File: config.mk
export PLATFORM = ihp-sg13g2
export DESIGN_NAME = accum_block
export DESIGN_NICKNAME = d
export VERILOG_FILES = /design/src/rtl/accum_block.sv
export SDC_FILE = /design/constraint.sdc
export NUM_CORES = 1
export LEC_CHECK = 0
export BUFFER_PORTS_ARGS = -buffer_cell sg13g2_buf_2
export CORE_MARGIN = 20
export CORE_UTILIZATION = 35
export DETAILED_ROUTE_END_ITERATION = 7
export SETUP_SLACK_MARGIN = 0.02
export SLEW_MARGIN = 20
export SYNTH_ARGS = -nofsm -noshare
export SYNTH_HDL_FRONTEND = slang
export SYNTH_SLANG_ARGS = --single-unit
File: constraint.sdc
create_clock -name clk_sys -period 2.1 [get_ports clk_sys]
set_input_delay 0.105 -clock clk_sys [delete_from_list [all_inputs] [get_ports clk_sys]]
set_output_delay 0.105 -clock clk_sys [all_outputs]
set_load 0.005 [all_outputs]
File: src/rtl/accum_block.sv
// Two-stage signed accumulate/subtract unit: an input register feeds an accumulator.
// Emits a framed block sum every BLOCK_LEN accumulations, with optional saturation and a sticky overflow flag.
module accum_block #(
  parameter int WIDTH     = 8,
  parameter int ACC_WIDTH = 12,
  parameter int BLOCK_LEN = 16,
  parameter int SATURATE  = 1
) (
  input  logic                 clk_sys,
  input  logic                 rst_sys,
  input  logic                 in_valid,
  input  logic [WIDTH-1:0]     in_data,
  input  logic                 in_sub,
  input  logic                 clear,
  output logic [ACC_WIDTH-1:0] acc_o,
  output logic                 blk_valid,
  output logic [ACC_WIDTH-1:0] blk_sum,
  output logic                 ovf
);

  localparam int CNT_W = (BLOCK_LEN > 1) ? $clog2(BLOCK_LEN) : 1;
  localparam logic [CNT_W-1:0]     CNT_LAST = CNT_W'(BLOCK_LEN - 1);
  localparam logic [ACC_WIDTH-1:0] ACC_MAX  = {1'b0, {(ACC_WIDTH-1){1'b1}}};
  localparam logic [ACC_WIDTH-1:0] ACC_MIN  = {1'b1, {(ACC_WIDTH-1){1'b0}}};

  logic [WIDTH-1:0]     r_s1_data;
  logic                 r_s1_sub;
  logic                 r_s1_vld;
  logic [ACC_WIDTH-1:0] r_acc;
  logic [CNT_W-1:0]     r_cnt;
  logic                 r_blk_valid;
  logic [ACC_WIDTH-1:0] r_blk_sum;
  logic                 r_ovf;

  logic signed [ACC_WIDTH:0] w_acc_ext;
  logic signed [ACC_WIDTH:0] w_smp_ext;
  logic signed [ACC_WIDTH:0] w_nxt;
  logic                      w_ovf;
  logic [ACC_WIDTH-1:0]      w_res;
  logic                      w_last;

  // One guard bit is enough: |acc| and |sample| are both bounded by 2^(ACC_WIDTH-1).
  assign w_acc_ext = {r_acc[ACC_WIDTH-1], r_acc};
  assign w_smp_ext = (ACC_WIDTH+1)'($signed(r_s1_data));
  assign w_nxt     = r_s1_sub ? (w_acc_ext - w_smp_ext) : (w_acc_ext + w_smp_ext);
  assign w_ovf     = (w_nxt[ACC_WIDTH] != w_nxt[ACC_WIDTH-1]);
  assign w_last    = (r_cnt == CNT_LAST);

  always_comb begin
    w_res = w_nxt[ACC_WIDTH-1:0];
    if (w_ovf && (SATURATE != 0)) begin
      w_res = w_nxt[ACC_WIDTH] ? ACC_MIN : ACC_MAX;
    end
  end

  always_ff @(posedge clk_sys or posedge rst_sys) begin
    if (rst_sys) begin
      r_s1_data   <= '0;
      r_s1_sub    <= 1'b0;
      r_s1_vld    <= 1'b0;
      r_acc       <= '0;
      r_cnt       <= '0;
      r_blk_valid <= 1'b0;
      r_blk_sum   <= '0;
      r_ovf       <= 1'b0;
    end else if (clear) begin
      // blk_sum deliberately survives a clear so the last framed result stays readable.
      r_s1_vld    <= 1'b0;
      r_acc       <= '0;
      r_cnt       <= '0;
      r_blk_valid <= 1'b0;
      r_ovf       <= 1'b0;
    end else begin
      r_s1_vld    <= in_valid;
      r_blk_valid <= 1'b0;
      if (in_valid) begin
        r_s1_data <= in_data;
        r_s1_sub  <= in_sub;
      end
      if (r_s1_vld) begin
        if (w_last) begin
          r_blk_sum   <= w_res;
          r_blk_valid <= 1'b1;
          r_acc       <= '0;
          r_cnt       <= '0;
          r_ovf       <= w_ovf;
        end else begin
          r_acc <= w_res;
          r_cnt <= r_cnt + CNT_W'(1);
          r_ovf <= r_ovf | w_ovf;
        end
      end
    end
  end

  assign acc_o     = r_acc;
  assign blk_valid = r_blk_valid;
  assign blk_sum   = r_blk_sum;
  assign ovf       = r_ovf;

endmodule

File: ihp-sg13g2_excerpts/config.mk
# Excerpt of ihp-sg13g2/config.mk
# The design's config.mk overrides what is set with ?=.
export DONT_USE_CELLS += \
sg13g2_lgcp_1 \
sg13g2_sighold \
sg13g2_slgcp_1 \
sg13g2_dfrbp_2
export CORE_MARGIN ?= 17.5
export PLACE_DENSITY ?= 0.65
export MIN_ROUTING_LAYER    ?= Metal2
export MAX_ROUTING_LAYER    ?= Metal5
File: ihp-sg13g2_excerpts/tech.lef
# Excerpt of ihp-sg13g2/lef/sg13g2_tech.lef
LAYER Metal1
  TYPE ROUTING ;
  DIRECTION HORIZONTAL ;
  PITCH 0.42 ;
  WIDTH 0.16 ;
END Metal1
LAYER Metal2
  TYPE ROUTING ;
  DIRECTION VERTICAL ;
  PITCH 0.48 ;
  WIDTH 0.20 ;
END Metal2
LAYER Metal3
  TYPE ROUTING ;
  DIRECTION HORIZONTAL ;
  PITCH 0.42 ;
  WIDTH 0.20 ;
END Metal3
LAYER Metal4
  TYPE ROUTING ;
  DIRECTION VERTICAL ;
  PITCH 0.48 ;
  WIDTH 0.20 ;
END Metal4
LAYER Metal5
  TYPE ROUTING ;
  DIRECTION HORIZONTAL ;
  PITCH 0.42 ;
  WIDTH 0.20 ;
END Metal5
# Excerpt of ihp-sg13g2/lef/sg13g2_stdcell.lef
SITE CoreSite
  CLASS CORE ;
  SIZE 0.48 BY 3.78 ;
END CoreSite
File: ihp-sg13g2_excerpts/setRC.tcl
# Excerpt of ihp-sg13g2/setRC.tcl
# Resistance in kohm and capacitance in pF, per um of wire. Final timing uses extracted values instead.
set_layer_rc -layer Metal2 -resistance 2.53519E-03 -capacitance 1.69121E-04
set_layer_rc -layer Metal3 -resistance 1.54329E-03 -capacitance 1.82832E-04
set_layer_rc -layer Metal4 -resistance 6.31424E-04 -capacitance 1.66454E-04
set_layer_rc -layer Metal5 -resistance 6.84051E-04 -capacitance 8.57431E-05
set_wire_rc -signal -resistance 2.07259E-03 -capacitance 1.73072E-04
set_wire_rc -clock -resistance 2.48603E-03 -capacitance 1.44812E-04
File: ihp-sg13g2_excerpts/cells.lib
/* Parts of the Liberty data used for synthesis and timing (excerpt, values as in the source). It
   holds, for a selection of cell families, the type with the most instances after synthesis of the
   first run. It also covers part of the worst setup path after layout of the first run. Delay
   tables are given for some arcs of that path. Further tables are examples, with their first few
   index points only. Everything else is left out. */
/* ihp-sg13g2/lib/sg13g2_stdcell_typ_1p20V_25C.lib */
library (sg13g2_stdcell_typ_1p20V_25C) {
  delay_model : table_lookup;
  capacitive_load_unit (1,pf);
  leakage_power_unit : "1pW";
  time_unit : "1ns";
  voltage_unit : "1V";
  nom_temperature : 25;
  nom_voltage : 1.2;
  operating_conditions (sg13g2_stdcell_typ_1p20V_25C) {
    process : 1;
    temperature : 25;
    voltage : 1.2;
  }
  power_lut_template (POWER_7x7ds1) {
    variable_1 : input_transition_time;
    variable_2 : total_output_net_capacitance;
  }
  lu_table_template (TIMING_DELAY_7x7ds1) {
    variable_1 : input_net_transition;
    variable_2 : total_output_net_capacitance;
  }
  power_lut_template (passive_POWER_7x1ds1) {
    variable_1 : input_transition_time;
  }
  cell (sg13g2_a21oi_1) {
    area : 9.072;
    cell_leakage_power : 114.477;
    pin (Y) {
      direction : "output";
      function : "!((A1*A2)+B1)";
      internal_power () {
        related_pin : "B1";
        rise_power (POWER_7x7ds1) {
          index_1 ("0.0186, 0.0966, 0.174");
          index_2 ("0.001, 0.0234, 0.039");
          values ( \
            "0.00220478, 0.00264468, 0.0026041", \
            "0.00214634, 0.00240001, 0.00244723", \
            "0.00229774, 0.00232475, 0.00238325" \
          );
        }
      }
    }
    pin (A1) {
      direction : "input";
      capacitance : 0.00301392;
    }
    pin (A2) {
      direction : "input";
      capacitance : 0.00304949;
    }
    pin (B1) {
      direction : "input";
      capacitance : 0.00287829;
    }
  }
  cell (sg13g2_buf_2) {
    area : 9.072;
    pin (X) {
      direction : "output";
      function : "A";
      timing () {
        related_pin : "A";
        timing_sense : positive_unate;
        timing_type : combinational;
        cell_rise (TIMING_DELAY_7x7ds1) {
          index_1 ("0.0186, 0.0966, 0.174, 0.3294, 0.6408, 1.263, 2.5074");
          index_2 ("0.001, 0.0468, 0.078, 0.1296, 0.216, 0.36, 0.6");
          values ( \
            "0.0560683, 0.126202, 0.169967, 0.241918, 0.362315, 0.562233, 0.895548", \
            "0.0935084, 0.164723, 0.20844, 0.280341, 0.400506, 0.601202, 0.934418", \
            "0.117733, 0.190429, 0.234213, 0.306203, 0.42641, 0.626761, 0.960431", \
            "0.152792, 0.229717, 0.272788, 0.344359, 0.46425, 0.664215, 0.997503", \
            "0.200937, 0.287749, 0.330368, 0.401223, 0.520785, 0.719891, 1.05289", \
            "0.26609, 0.368462, 0.411913, 0.48229, 0.601108, 0.800279, 1.13212", \
            "0.354724, 0.48041, 0.528316, 0.600564, 0.719995, 0.917843, 1.24889" \
          );
        }
      }
    }
    pin (A) {
      direction : "input";
      capacitance : 0.00261926;
    }
  }
  cell (sg13g2_dfrbpq_1) {
    area : 48.9888;
    cell_leakage_power : 510.516;
    pin (Q) {
      direction : "output";
      function : "IQ";
    }
    pin (CLK) {
      direction : "input";
      capacitance : 0.00276968;
      internal_power () {
        rise_power (passive_POWER_7x1ds1) {
          index_1 ("0.0186, 0.0966");
          values ( \
            "0.0110468, 0.0106605" \
          );
        }
      }
    }
    pin (D) {
      direction : "input";
      capacitance : 0.00141962;
    }
    pin (RESET_B) {
      direction : "input";
      capacitance : 0.00508666;
    }
    ff (IQ,IQN) {
      clear : "RESET_B'";
      clocked_on : "CLK";
      next_state : "D";
    }
  }
  cell (sg13g2_nor2_1) {
    area : 7.2576;
    cell_leakage_power : 82.9235;
    pin (Y) {
      direction : "output";
      function : "!(A+B)";
    }
    pin (A) {
      direction : "input";
      capacitance : 0.00304068;
    }
    pin (B) {
      direction : "input";
      capacitance : 0.00291906;
    }
  }
  cell (sg13g2_nor4_2) {
    area : 21.7728;
    pin (Y) {
      direction : "output";
      function : "!(A+B+C+D)";
      timing () {
        related_pin : "C";
        timing_sense : negative_unate;
        timing_type : combinational;
        cell_rise (TIMING_DELAY_7x7ds1) {
          index_1 ("0.0186, 0.0966, 0.174, 0.3294, 0.6408, 1.263, 2.5074");
          index_2 ("0.001, 0.0468, 0.078, 0.1296, 0.216, 0.36, 0.6");
          values ( \
            "0.0914896, 0.366506, 0.550948, 0.855455, 1.36546, 2.2153, 3.6316", \
            "0.115165, 0.392629, 0.577629, 0.883228, 1.39341, 2.24354, 3.6603", \
            "0.13108, 0.416917, 0.602156, 0.908036, 1.41844, 2.26848, 3.6865", \
            "0.153907, 0.466131, 0.653109, 0.959166, 1.47017, 2.32141, 3.73868", \
            "0.184139, 0.555214, 0.753106, 1.06475, 1.57717, 2.42881, 3.84633", \
            "0.230443, 0.693614, 0.92144, 1.25852, 1.78741, 2.64101, 4.05772", \
            "0.308915, 0.898428, 1.17894, 1.57503, 2.16212, 3.05847, 4.48963" \
          );
        }
      }
    }
    pin (A) {
      direction : "input";
      capacitance : 0.00575888;
    }
    pin (B) {
      direction : "input";
      capacitance : 0.00571716;
    }
    pin (C) {
      direction : "input";
      capacitance : 0.00567206;
    }
    pin (D) {
      direction : "input";
      capacitance : 0.00553397;
    }
  }
  cell (sg13g2_o21ai_1) {
    area : 9.072;
    cell_leakage_power : 126.64;
    pin (Y) {
      direction : "output";
      function : "!((A1+A2)*B1)";
    }
    pin (A1) {
      direction : "input";
      capacitance : 0.00337155;
    }
    pin (A2) {
      direction : "input";
      capacitance : 0.0033406;
    }
    pin (B1) {
      direction : "input";
      capacitance : 0.00320963;
    }
  }
  cell (sg13g2_or4_2) {
    area : 16.3296;
    pin (X) {
      direction : "output";
      function : "(A+B+C+D)";
      timing () {
        related_pin : "A";
        timing_sense : positive_unate;
        timing_type : combinational;
        cell_fall (TIMING_DELAY_7x7ds1) {
          index_1 ("0.0186, 0.0966, 0.174, 0.3294, 0.6408, 1.263, 2.5074");
          index_2 ("0.001, 0.0468, 0.078, 0.1296, 0.216, 0.36, 0.6");
          values ( \
            "0.231704, 0.337034, 0.381946, 0.44824, 0.549246, 0.711606, 0.978363", \
            "0.257882, 0.363022, 0.408834, 0.474358, 0.575963, 0.738048, 1.00524", \
            "0.277402, 0.382876, 0.428377, 0.494364, 0.595534, 0.757655, 1.02502", \
            "0.308257, 0.41523, 0.461024, 0.527052, 0.628654, 0.791036, 1.05802", \
            "0.353279, 0.464788, 0.511382, 0.578725, 0.681198, 0.844107, 1.11099", \
            "0.411252, 0.531537, 0.581411, 0.650754, 0.754526, 0.918402, 1.1859", \
            "0.483529, 0.621917, 0.676119, 0.751509, 0.859972, 1.0252, 1.2936" \
          );
        }
      }
    }
    pin (A) {
      direction : "input";
      capacitance : 0.00256792;
    }
    pin (B) {
      direction : "input";
      capacitance : 0.00249513;
    }
    pin (C) {
      direction : "input";
      capacitance : 0.0024635;
    }
    pin (D) {
      direction : "input";
      capacitance : 0.00237806;
    }
  }
}
Use of the excerpt's cells after synthesis of the first run
Cells by type: dfrbpq_1 (count 40, area of all instances 1959.6 µm²); nor2_1 (count 40, area of all instances 290.3 µm²); a21oi_1 (count 39, area of all instances 353.8 µm²); o21ai_1 (count 37, area of all instances 335.7 µm²); nor4_2 (count 2, area of all instances 43.5 µm²); buf_2 (count 2, area of all instances 18.1 µm²); or4_2 (count 1, area of all instances 16.3 µm²); other types (26) (count 185, area of all instances 1946.7 µm²); all cells (count 346, area of all instances 4964.0 µm²).

Slew, load and delay along the final worst setup path of the first run
With extracted wires. A load is pins plus wire; the timer also models wire resistance, so a delay can differ from the table's value at that load.

Path type: flip-flop to flip-flop. Clock arrival at the launching flip-flop: 0.2330 ns.

Arc by arc: dfrbpq_2 (arc CLK->Q, edge in and out rise->fall, input wire delay 0.0000 ns, input slew 0.0463 ns, fanout 5, load capacitance 0.0237 pF, arc delay 0.2108 ns); or4_2 (arc A->X, edge in and out fall->fall, input wire delay 0.0002 ns, input slew 0.0488 ns, fanout 4, load capacitance 0.0188 pF, arc delay 0.2825 ns); buf_4 (arc A->X, edge in and out fall->fall, input wire delay 0.0003 ns, input slew 0.0762 ns, fanout 3, load capacitance 0.0193 pF, arc delay 0.1028 ns); nor4_2 (arc D->Y, edge in and out fall->rise, input wire delay 0.0003 ns, input slew 0.0306 ns, fanout 2, load capacitance 0.0100 pF, arc delay 0.1207 ns); buf_1 (arc A->X, edge in and out rise->rise, input wire delay 0.0001 ns, input slew 0.1492 ns, fanout 2, load capacitance 0.0077 pF, arc delay 0.1172 ns); nor2_1 (arc B->Y, edge in and out rise->fall, input wire delay 0.0000 ns, input slew 0.0442 ns, fanout 2, load capacitance 0.0112 pF, arc delay 0.0561 ns); o21ai_1 (arc A1->Y, edge in and out fall->rise, input wire delay 0.0001 ns, input slew 0.0636 ns, fanout 3, load capacitance 0.0180 pF, arc delay 0.2036 ns); a221oi_1 (arc C1->Y, edge in and out rise->fall, input wire delay 0.0004 ns, input slew 0.2079 ns, fanout 1, load capacitance 0.0104 pF, arc delay 0.1106 ns); nor4_2 (arc C->Y, edge in and out fall->rise, input wire delay 0.0001 ns, input slew 0.1238 ns, fanout 3, load capacitance 0.0102 pF, arc delay 0.1768 ns); buf_2 (arc A->X, edge in and out rise->rise, input wire delay 0.0001 ns, input slew 0.1500 ns, fanout 5, load capacitance 0.0200 pF, arc delay 0.1400 ns); buf_1 (arc A->X, edge in and out rise->rise, input wire delay 0.0003 ns, input slew 0.0544 ns, fanout 1, load capacitance 0.0050 pF, arc delay 0.0766 ns); a21oi_1 (arc A1->Y, edge in and out rise->fall, input wire delay 0.0001 ns, input slew 0.0307 ns, fanout 1, load capacitance 0.0037 pF, arc delay 0.0558 ns); a21o_1 (arc A2->X, edge in and out fall->fall, input wire delay 0.0000 ns, input slew 0.0546 ns, fanout 1, load capacitance 0.0035 pF, arc delay 0.1223 ns); a21o_1 (arc A2->X, edge in and out fall->fall, input wire delay 0.0000 ns, input slew 0.0298 ns, fanout 1, load capacitance 0.0040 pF, arc delay 0.1137 ns).

Arrival: 2.1246 ns. Required time: 2.2162 ns. Setup slack: 0.0915 ns.

==> flow_summary_export.csv, run 1 <==
group,metric,value,unit
outcome,outcome,"finished, final reports clean",
synthesis,yosys-top-cells-area,"dfrbpq_1, a21oi_1, o21ai_1",
clocking,clock_path_buffers,2,
synthesis,synthFlopType,"dfrbpq_1",
synthesis,synth_nets,359,
finish,final_cell_mix,"buf_1, buf_2, nor2_1, o21ai_1, a21oi_1",
synthesis,synthesis.area,0.00496,mm2
floorplan,die_width,159,um
route,ant_nets,0,
sta,drv_slew,0,
clocking,cts.clk_slew.worst_paths,0.05,ns
clocking,cts_tree,"done",
clocking,numCtsBuffers,9,
finish,post-route-cell-area,0.00575,mm2
global_route,antenna_found_initial,0,
synthesis,yosysWarningCount,1,
worst_setup_path,start_kind,"flip-flop",
run,cap_violations,0,
synthesis,ys_seq_area_share,39.5,%
synthesis,yosysTopAreaCell,"dfrbpq_1",
power_and_ir_drop,p_int,1.58,mW
clocking,clock_sinks,40,
power_and_ir_drop,pwr-share-seq,53.8,%
route,drtIter0Drc,129,
placement,placed_area,0.00546,mm2
synthesis,synth-seq-cells,40,
sta,hold_ws,0.0246,ns
route,via_per_inst,6.29,
sta,period_needed,2.01,ns
clocking,clk_latency,0.24,ns
global_route,gr-total-overflow,0,
power_and_ir_drop,power,2.20,mW
route,drcViolationCount,0,
power_and_ir_drop,p_comb_share,30.9,%
placement,dp_hpwl,7740,um
floorplan,dieArea,0.0253,mm2
synthesis,synth_cell_types,33,
sta,max_freq,498,MHz
floorplan,nWellTaps,0,
finish,fin_nets,442,
sta,worst_pin_slew,0.397,ns
finish,final_common_cell,"buf_1",
worst_setup_path,cp_data_required_time,2.22,ns
floorplan,io_pins,39,
floorplan,num_rows,30,
clocking,cts_max_level,3,
clocking,clock-root-buffer,"buf_4",
global_route,grt_max_degree,9,
sta,setup_violations,0,
synthesis,yosysTopAreaCellShare,39.5,%
power_and_ir_drop,leakagePower,499,nW
worst_setup_path,cp.arrival,2.12,ns
sta,drv_fanout,0,
finish,diodes,0,
floorplan,core_area,0.0134,mm2
synthesis,netlist_instances,346,
finish,drive_gt1_share,17.8,%
route,num_vias,2686,
sta,fin_skew,0.0107,ns
global_route,grt_pass1_vias,2594,
sta,slew_headroom,84.2,%
floorplan,initial_core_util,36.9,%
power_and_ir_drop,switching_power,0.623,mW
worst_setup_path,critical_path_class,"flip-flop to flip-flop",
placement,gp_congestion,0.486,
power_and_ir_drop,power_density,383,mW/mm2
placement,io_buffers,38,
route,drt_pass1_iterations,4,
worst_setup_path,worst_setup_path_end_kind,"flip-flop",
route,wl_per_cell,23.9,um
worst_setup_path,worst-path-max-fanout,5,
power_and_ir_drop,swShare,28.3,%
synthesis,syn_avg_cell_area,14.3,um2
finish,syn2layout_area_growth,15.9,%
global_route,grt_pass1_wl,15900,um
sta,hold_viol_final,0,
finish,n_fill_cell,877,
global_route,track_usage,5.40,%
floorplan,die_y,159,um
hold_path,hold_path.class,"input pin to flip-flop",
route,drt-total-wl,10200,um
power_and_ir_drop,clockPowerShare,15.3,%
power_and_ir_drop,vdd_ir_drop_max,3.00,mV
sta,min_period_over_period,95.6,%
## through the flow
stage               setup WS (ns)  std cells  TNS (ns)  utilization (%)
global placement           0.0672        406         0             40.6
CTS                        0.0334        415         0             41.7
finish                     0.0915        427         0             42.8
global route              -0.0174        427   -0.0734             42.8
floorplan                   0.158        346         0                -
detailed placement        0.00255        406         0             40.6
## registers in the layout (all words and copies together) (netlist names)
register,cells
acc_o,12
blk_sum,12
blk_valid,1
ovf,1
r_cnt,4
r_s1_data,8
r_s1_sub,1
r_s1_vld,1
## power by group through the flow
stage | clock, mW | sequential (mW) | combinational (mW)
after global routing | 0.387 | 1.19 | 0.751
after detailed placement | 0 | 1.19 | 0.634
after global placement | 0 | 1.19 | 0.628
after CTS | 0.351 | 1.18 | 0.641
after floorplan | 0 | 1.16 | 0.493
final | 0.338 | 1.18 | 0.681
## logic make-up after synthesis
logic type | synth area share [%]
AOI/OAI and AO/OA | 20.8
muxes | 2.56
and+or+nand+nor | 23.5
buffers and inverters | 5.78
xor gates and xnor gates | 7.90
DFF | 39.5
## path summary, 6_finish.rpt
kind / endpoint / start / slack (ns) / cells past startpoint
max reg2reg: acc_o[10]$_DFFE_PP0P_ / r_s1_data[1]$_DFFE_PP0P_ / 0.09 / 13
min in group asynchronous: r_s1_data[7]$_DFFE_PP0P_ / rst_sys / 0.22 / 2
min reg2reg: blk_sum[11]$_DFFE_PP0P_ / blk_sum[11]$_DFFE_PP0P_ / 0.30 / 2
min: r_s1_data[7]$_DFFE_PP0P_ / in_data[7] / 0.02 / 3
max: acc_o[10]$_DFFE_PP0P_ / r_s1_data[1]$_DFFE_PP0P_ / 0.09 / 13
max in group asynchronous: blk_sum[7]$_DFFE_PP0P_ / rst_sys / 1.39 / 4
## synthesized netlist by cell type (2+ instances only)
cell / instances
nor2_1: 40
xor2_1: 6
buf_1: 13
nor4_1: 5
buf_8: 3
and2_1: 6
a21o_1: 10
buf_2: 2
nand4_1: 6
nand2_1: 32
xnor2_1: 21
nor4_2: 2
or2_1: 4
a22oi_1: 5
mux2_1: 7
nor3_1: 9
inv_1: 19
a221oi_1: 9
a21oi_1: 39
or3_1: 3
nand3_1: 6
nor2_2: 2
nand3b_1: 2
dfrbpq_1: 40
nor2b_1: 6
o21ai_1: 37
a21oi_2: 2
nand2b_1: 5
## layout make-up
cell class	instances	area, um2	area share, %
Timing Repair Buffer	90	777	13.5
Clock buffer	9	131	2.27
Inverter	19	103	1.80
Multi-Input combinational cell	269	2780	48.2
Sequential cell	40	1970	34.2
## worst max-delay path, cell delays in order, from the launching register on
cell and delay, ns:
dfrbpq_2 0.21, or4_2 0.28, buf_4 0.10, nor4_2 0.12
buf_1 0.12, nor2_1 0.06, o21ai_1 0.20, a221oi_1 0.11
nor4_2 0.18, buf_2 0.14, buf_1 0.08, a21oi_1 0.06
a21o_1 0.12, a21o_1 0.11
## repair_timing
action / CTS / global route
endpoints found under the hold margin: 0 / 0
cloned: 0 / 0
gates resized for setup: 3 / 11
pin swaps: 0 / 8
setup buffers: 0 / 12
hold buffers: 0 / 0
endpoints found under the setup margin: 5 / 25
## routing by layer
| metal | GRT usage, % | routed length, um | vias up | part of all wire (%) |
|---|---|---|---|---|
| Metal1 | - | - | 1398 | - |
| Metal2 | 13.3 | 5520 | 1217 | 54 |
| Metal3 | 8.84 | 4360 | 69 | 43 |
| Metal4 | 0 | 315 | 2 | 3.1 |
| Metal5 | 0 | 21 | - | 0.21 |
Power figures use the tool's default switching activity.
==> inputs of run 2 (changes only) <==
- CAP_MARGIN: default -> 20
- CORE_UTILIZATION: 35 -> 40
- clock period: 2.1 -> 2.4 ns (I/O delays scaled with it)
==> flow_summary_export.csv, run 2 (synthesis results as in run 1) <==
group,metric,value,unit
outcome,outcome,"finished, final reports clean",
placement,io_buffers,38,
finish,syn2layout_area_growth,11.1,%
floorplan,num_rows,28,
sta,hold_viol_final,0,
hold_path,min_path_cells,3,
sta,drv_slew,0,
global_route,gr-total-overflow,0,
clocking,clk_latency,0.23,ns
sta,worst_pin_slew,0.473,ns
finish,layout.cells.non_filler,410,
clocking,cts_tree,"done",
floorplan,die_width,151,um
route,drt_pass1_iterations,4,
sta,drv_fanout,0,
worst_setup_path,cp.arrival,2.27,ns
worst_setup_path,reg2reg_depth,12,
route,num_vias,2675,
global_route,grt_pass1_wl,15700,um
worst_setup_path,timing.rr.start,"r_s1_data[0]$_DFFE_PP0P_",
global_route,grt_max_degree,9,
route,drt-total-wl,10000,um
worst_setup_path,cp-startpoint,"r_s1_data[0]$_DFFE_PP0P_",
placement,dp_hpwl,7690,um
route,wl_per_cell,24.4,um
clocking,clock-root-buffer,"buf_4",
floorplan,die_y,151,um
route,drcViolationCount,0,
power_and_ir_drop,leakagePower,409,nW
finish,diodes,0,
floorplan,io_pins,39,
worst_setup_path,max_stage_delay,0.24,ns
global_route,antenna_found_initial,0,
worst_setup_path,cp_data_required_time,2.49,ns
global_route,track_usage,5.88,%
run,cap_violations,0,
hold_path,min_from,"in_data[7]",
route,wl_metal2,5340,um
clocking,cts_hold_buf,0,
worst_setup_path,reg2reg_to,"acc_o[8]$_DFFE_PP0P_",
worst_setup_path,r2r_slack,0.22,ns
sta,slew_headroom,81.1,%
finish,final_common_cell,"buf_2",
hold_path,hold_path.class,"input pin to flip-flop",
route,via_per_inst,6.52,
floorplan,nWellTaps,0,
worst_setup_path,path_depth,12,
sta,fin_skew,0.00734,ns
placement,dp.cells,397,
worst_setup_path,critPathBufInv,2,
power_and_ir_drop,vdd_ir_drop_max,3.31,mV
sta,period_needed,2.18,ns
sta,setup_violations,0,
power_and_ir_drop,power_density,342,mW/mm2
sta,min_period_over_period,90.7,%
clocking,cts_setup_buffers,0,
clocking,numCtsBuffers,9,
worst_setup_path,endpoint,"acc_o[8]$_DFFE_PP0P_",
sta,rsz0062_at_grt,"false",
clocking,cts.clk_slew.worst_paths,0.05,ns
finish,fin_nets,425,
floorplan,dieArea,0.0229,mm2
route,ant_nets,0,
sta,tns,0,ns
finish,drive_gt1_share,14.6,%
clocking,clock_path_buffers,2,
worst_setup_path,crit_path_frequent_cell,"o21ai_1",
worst_setup_path,start_kind,"flip-flop",
worst_setup_path,worst_setup_path_end_kind,"flip-flop",
clocking,clock_sinks,40,
finish,final_cell_mix,"buf_2, nor2_1, dfrbpq_1, a21oi_1, o21ai_1",
worst_setup_path,worst-path-max-fanout,8,
route,metal3RoutedLength,4200,um
floorplan,initial_core_util,42.3,%
sta,hold_ws,0.0523,ns
global_route,grt_pass1_vias,2534,
clocking,cts_max_level,3,
route,drtIter0Drc,126,
placement,gp_congestion,0.497,
finish,finish.utilization,47.0,%
worst_setup_path,critPathSlowestCell,"nor4_2",
worst_setup_path,crit_chain,"nor2_2, o21ai_1, a221oi_1, nor4_2, o21ai_1, a221oi_1, buf_2, o21ai_1, nor2_2, buf_1, a21oi_1, o21ai_1",
clocking,cts_resized,0,
route,wl_metal4,463,um
worst_setup_path,critPathTopFamily,"compound AO/OA/AOI/OAI gates",
floorplan,core_area,0.0117,mm2
sta,max_freq,460,MHz
worst_setup_path,critical_path_class,"flip-flop to flip-flop",
run 2: routing by layer:
layer   global-route usage, %  vias to the layer above  share of wire, %
Metal3                   8.72                       95                42
Metal5                      0                        -                 0
Metal1                      -                     1365                 -
Metal4                 0.0987                        0               4.6
Metal2                   15.6                     1215                53
run 2: through the flow:
stage / worst slack [ns] / power, mW / cell area (um2)
2_1_floorplan: 0.458 / 1.45 / 4960
3_3_place_gp: 0.197 / 1.59 / 5350
3_5_place_dp: 0.192 / 1.59 / 5350
4_1_cts: 0.152 / 1.89 / 5480
5_1_grt: 0.00447 / 1.99 / 5520
6_report: 0.224 / 1.89 / 5520
run 2: cell type report:
cell class | instances | area (um2)
Inverter | 19 | 103
Timing Repair Buffer | 73 | 606
Sequential cell | 40 | 1960
Fill cell | 723 | 6220
Multi-Input combinational cell | 269 | 2720
Clock buffer | 9 | 131
run 2: worst min-delay path by stage:
stage | to | slack (ns)
5_1_grt | r_s1_data[7]$_DFFE_PP0P_ | 0.05
4_1_cts | r_s1_data[7]$_DFFE_PP0P_ | 0.04
2_1_floorplan | r_s1_data[0]$_DFFE_PP0P_ | 0.22
3_3_place_gp | r_s1_sub$_DFFE_PP0P_ | 0.28
3_5_place_dp | r_s1_data[7]$_DFFE_PP0P_ | 0.29
6_report | r_s1_data[7]$_DFFE_PP0P_ | 0.05
run 2: power by group:
| part | internal [mW] | switching, mW |
|---|---|---|
| logic | 0.246 | 0.314 |
| clock network | 0.138 | 0.158 |
| registers | 0.972 | 0.0595 |
| total | 1.36 | 0.532 |
run 2: worst min-delay path, delay by kind of cell:
family          cells  cell delay (ns)
compound gates      1             0.04
buf+inv             1             0.06
simple gates        1             0.03
==> inputs of run 3 (changes only) <==
- CTS_BUF_LIST: default -> sg13g2_buf_4 sg13g2_buf_8
- clock period: 2.4 -> 2.1 ns (I/O delays scaled with it)
==> flow_summary_export.csv, run 3 (synthesis results as in run 1) <==
group,metric,value,unit
outcome,outcome,"finished, final reports clean",
route,drt-total-wl,10000,um
clocking,clk_latency,0.23,ns
worst_setup_path,cp-startpoint,"r_s1_data[0]$_DFFE_PP0P_",
clocking,cts.clk_slew.worst_paths,0.05,ns
clocking,numCtsBuffers,9,
placement,place_ws,0.0639,ns
floorplan,initial_core_util,42.3,%
sta,slew_headroom,80.3,%
finish,drive_gt1_share,16.5,%
global_route,grt_pass1_wl,16100,um
worst_setup_path,max_stage_delay,0.23,ns
power_and_ir_drop,leakagePower,398,nW
route,via_per_inst,6.23,
worst_setup_path,critPathSlowestCell,"dfrbpq_1",
sta,min_period_over_period,94.7,%
worst_setup_path,critical_path_class,"flip-flop to flip-flop",
sta,worst_pin_slew,0.495,ns
global_route,gr-total-overflow,0,
worst_setup_path,start_kind,"flip-flop",
route,metal3RoutedLength,4190,um
placement,dp_hpwl,7710,um
floorplan,num_rows,28,
worst_setup_path,r2r_slack,0.11,ns
worst_setup_path,reg2reg_to,"blk_sum[8]$_DFFE_PP0P_",
route,drt_pass1_iterations,4,
sta,hold_viol_final,0,
floorplan,core_area,0.0117,mm2
floorplan,io_pins,39,
sta,drv_fanout,0,
global_route,track_usage,5.94,%
power_and_ir_drop,power_density,382,mW/mm2
route,drcViolationCount,0,
route,num_vias,2677,
run,cap_violations,0,
power_and_ir_drop,power,2.18,mW
worst_setup_path,critPathBufInv,2,
route,wl_metal4,399,um
worst_setup_path,path_depth,12,
sta,period_needed,1.99,ns
route,wl_per_cell,23.3,um
finish,diodes,0,
route,wl_metal2,5420,um
floorplan,die_y,151,um
placement,io_buffers,38,
global_route,antenna_found_initial,0,
finish,syn2layout_area_growth,15.1,%
worst_setup_path,endpoint,"blk_sum[8]$_DFFE_PP0P_",
worst_setup_path,reg2reg_depth,12,
clocking,clock-root-buffer,"buf_4",
clocking,cts_tree,"done",
route,ant_nets,0,
worst_setup_path,timing.rr.start,"r_s1_data[0]$_DFFE_PP0P_",
sta,fin_skew,0.00728,ns
sta,max_freq,503,MHz
worst_setup_path,crit_chain,"nor2_2, or3_2, a221oi_1, nor4_2, o21ai_1, buf_1, buf_1, a221oi_1, nor4_1, xnor2_1, a21oi_2, a21oi_1",
finish,finish.utilization,48.7,%
sta,layout_setup_ws,0.112,ns
worst_setup_path,critPathTopFamily,"compound AO/OA/AOI/OAI gates",
worst_setup_path,worst-path-max-fanout,5,
sta,hold_ws,0.0314,ns
floorplan,dieArea,0.0229,mm2
global_route,grt_max_degree,9,
power_and_ir_drop,vdd_ir_drop_max,3.85,mV
route,drtIter0Drc,99,
global_route,grt_pass1_vias,2691,
worst_setup_path,cp_data_required_time,2.20,ns
hold_path,hold_path.class,"input pin to flip-flop",
clocking,cts_max_level,3,
finish,fin_nets,445,
sta,rsz0062_at_grt,"true",
clocking,clock_sinks,40,
sta,drv_slew,0,
floorplan,die_width,151,um
placement,gp_congestion,0.504,
floorplan,nWellTaps,0,
sta,tns,0,ns
sta,setup_violations,0,
clocking,clock_path_buffers,2,
finish,final_cell_mix,"buf_2, buf_1, nor2_1, dfrbpq_1",
worst_setup_path,cp.arrival,2.09,ns
worst_setup_path,worst_setup_path_end_kind,"flip-flop",
==> run 3: tightest hold or removal path, delay by kind of cell <==
kind / cells / cell delay, ns
buffers and inverters: 1 / 0.06
AO/OA/AOI/OAI: 1 / 0.04
AND/OR/NAND/NOR: 1 / 0.03
==> run 3: worst min-delay path by stage <==
stage | startpoint | to | slack (ns) | depth (start not counted)
finish | in_sub | r_s1_sub$_DFFE_PP0P_ | 0.03 | 3
global route | in_sub | r_s1_sub$_DFFE_PP0P_ | 0.007 | 3
CTS | in_sub | r_s1_sub$_DFFE_PP0P_ | 0.01 | 3
detailed placement | in_sub | r_s1_sub$_DFFE_PP0P_ | 0.27 | 3
global placement | in_sub | r_s1_sub$_DFFE_PP0P_ | 0.27 | 3
floorplan | in_data[0] | r_s1_data[0]$_DFFE_PP0P_ | 0.20 | 2
==> run 3: through the flow <==
stage / cells / area [um2]
floorplan: 346 / 4960
finish: 430 / 5710
global placement: 409 / 5450
CTS: 418 / 5580
detailed placement: 409 / 5450
global route: 430 / 5710
==> run 3: final cells by class <==
type,count,area (um2)
timing repair buffer,93,766
sequential,40,1960
fill,725,6020
multi-input combinational,269,2750
inverter,19,103
clock buffer,9,131
==> run 3: repair_timing <==
item | CTS | global route
setup buffers | 0 | 12
endpoints found under the setup margin | 0 | 21
gates resized for setup | 0 | 10
hold buffers | 0 | 0
==> run 3: power by group <==
| part | internal, mW | switching (mW) | total, mW |
|---|---|---|---|
| Clock | 0.157 | 0.173 | 0.331 |
| Combinational | 0.303 | 0.372 | 0.675 |
| Sequential | 1.11 | 0.0660 | 1.18 |
| Total | 1.57 | 0.611 | 2.18 |
==> run 3: per-layer routing <==
metal   part of all wire [%]  GRT usage, %
Metal5                     0             0
Metal4                   4.0         0.415
Metal3                    42          9.30
Metal2                    54          14.7
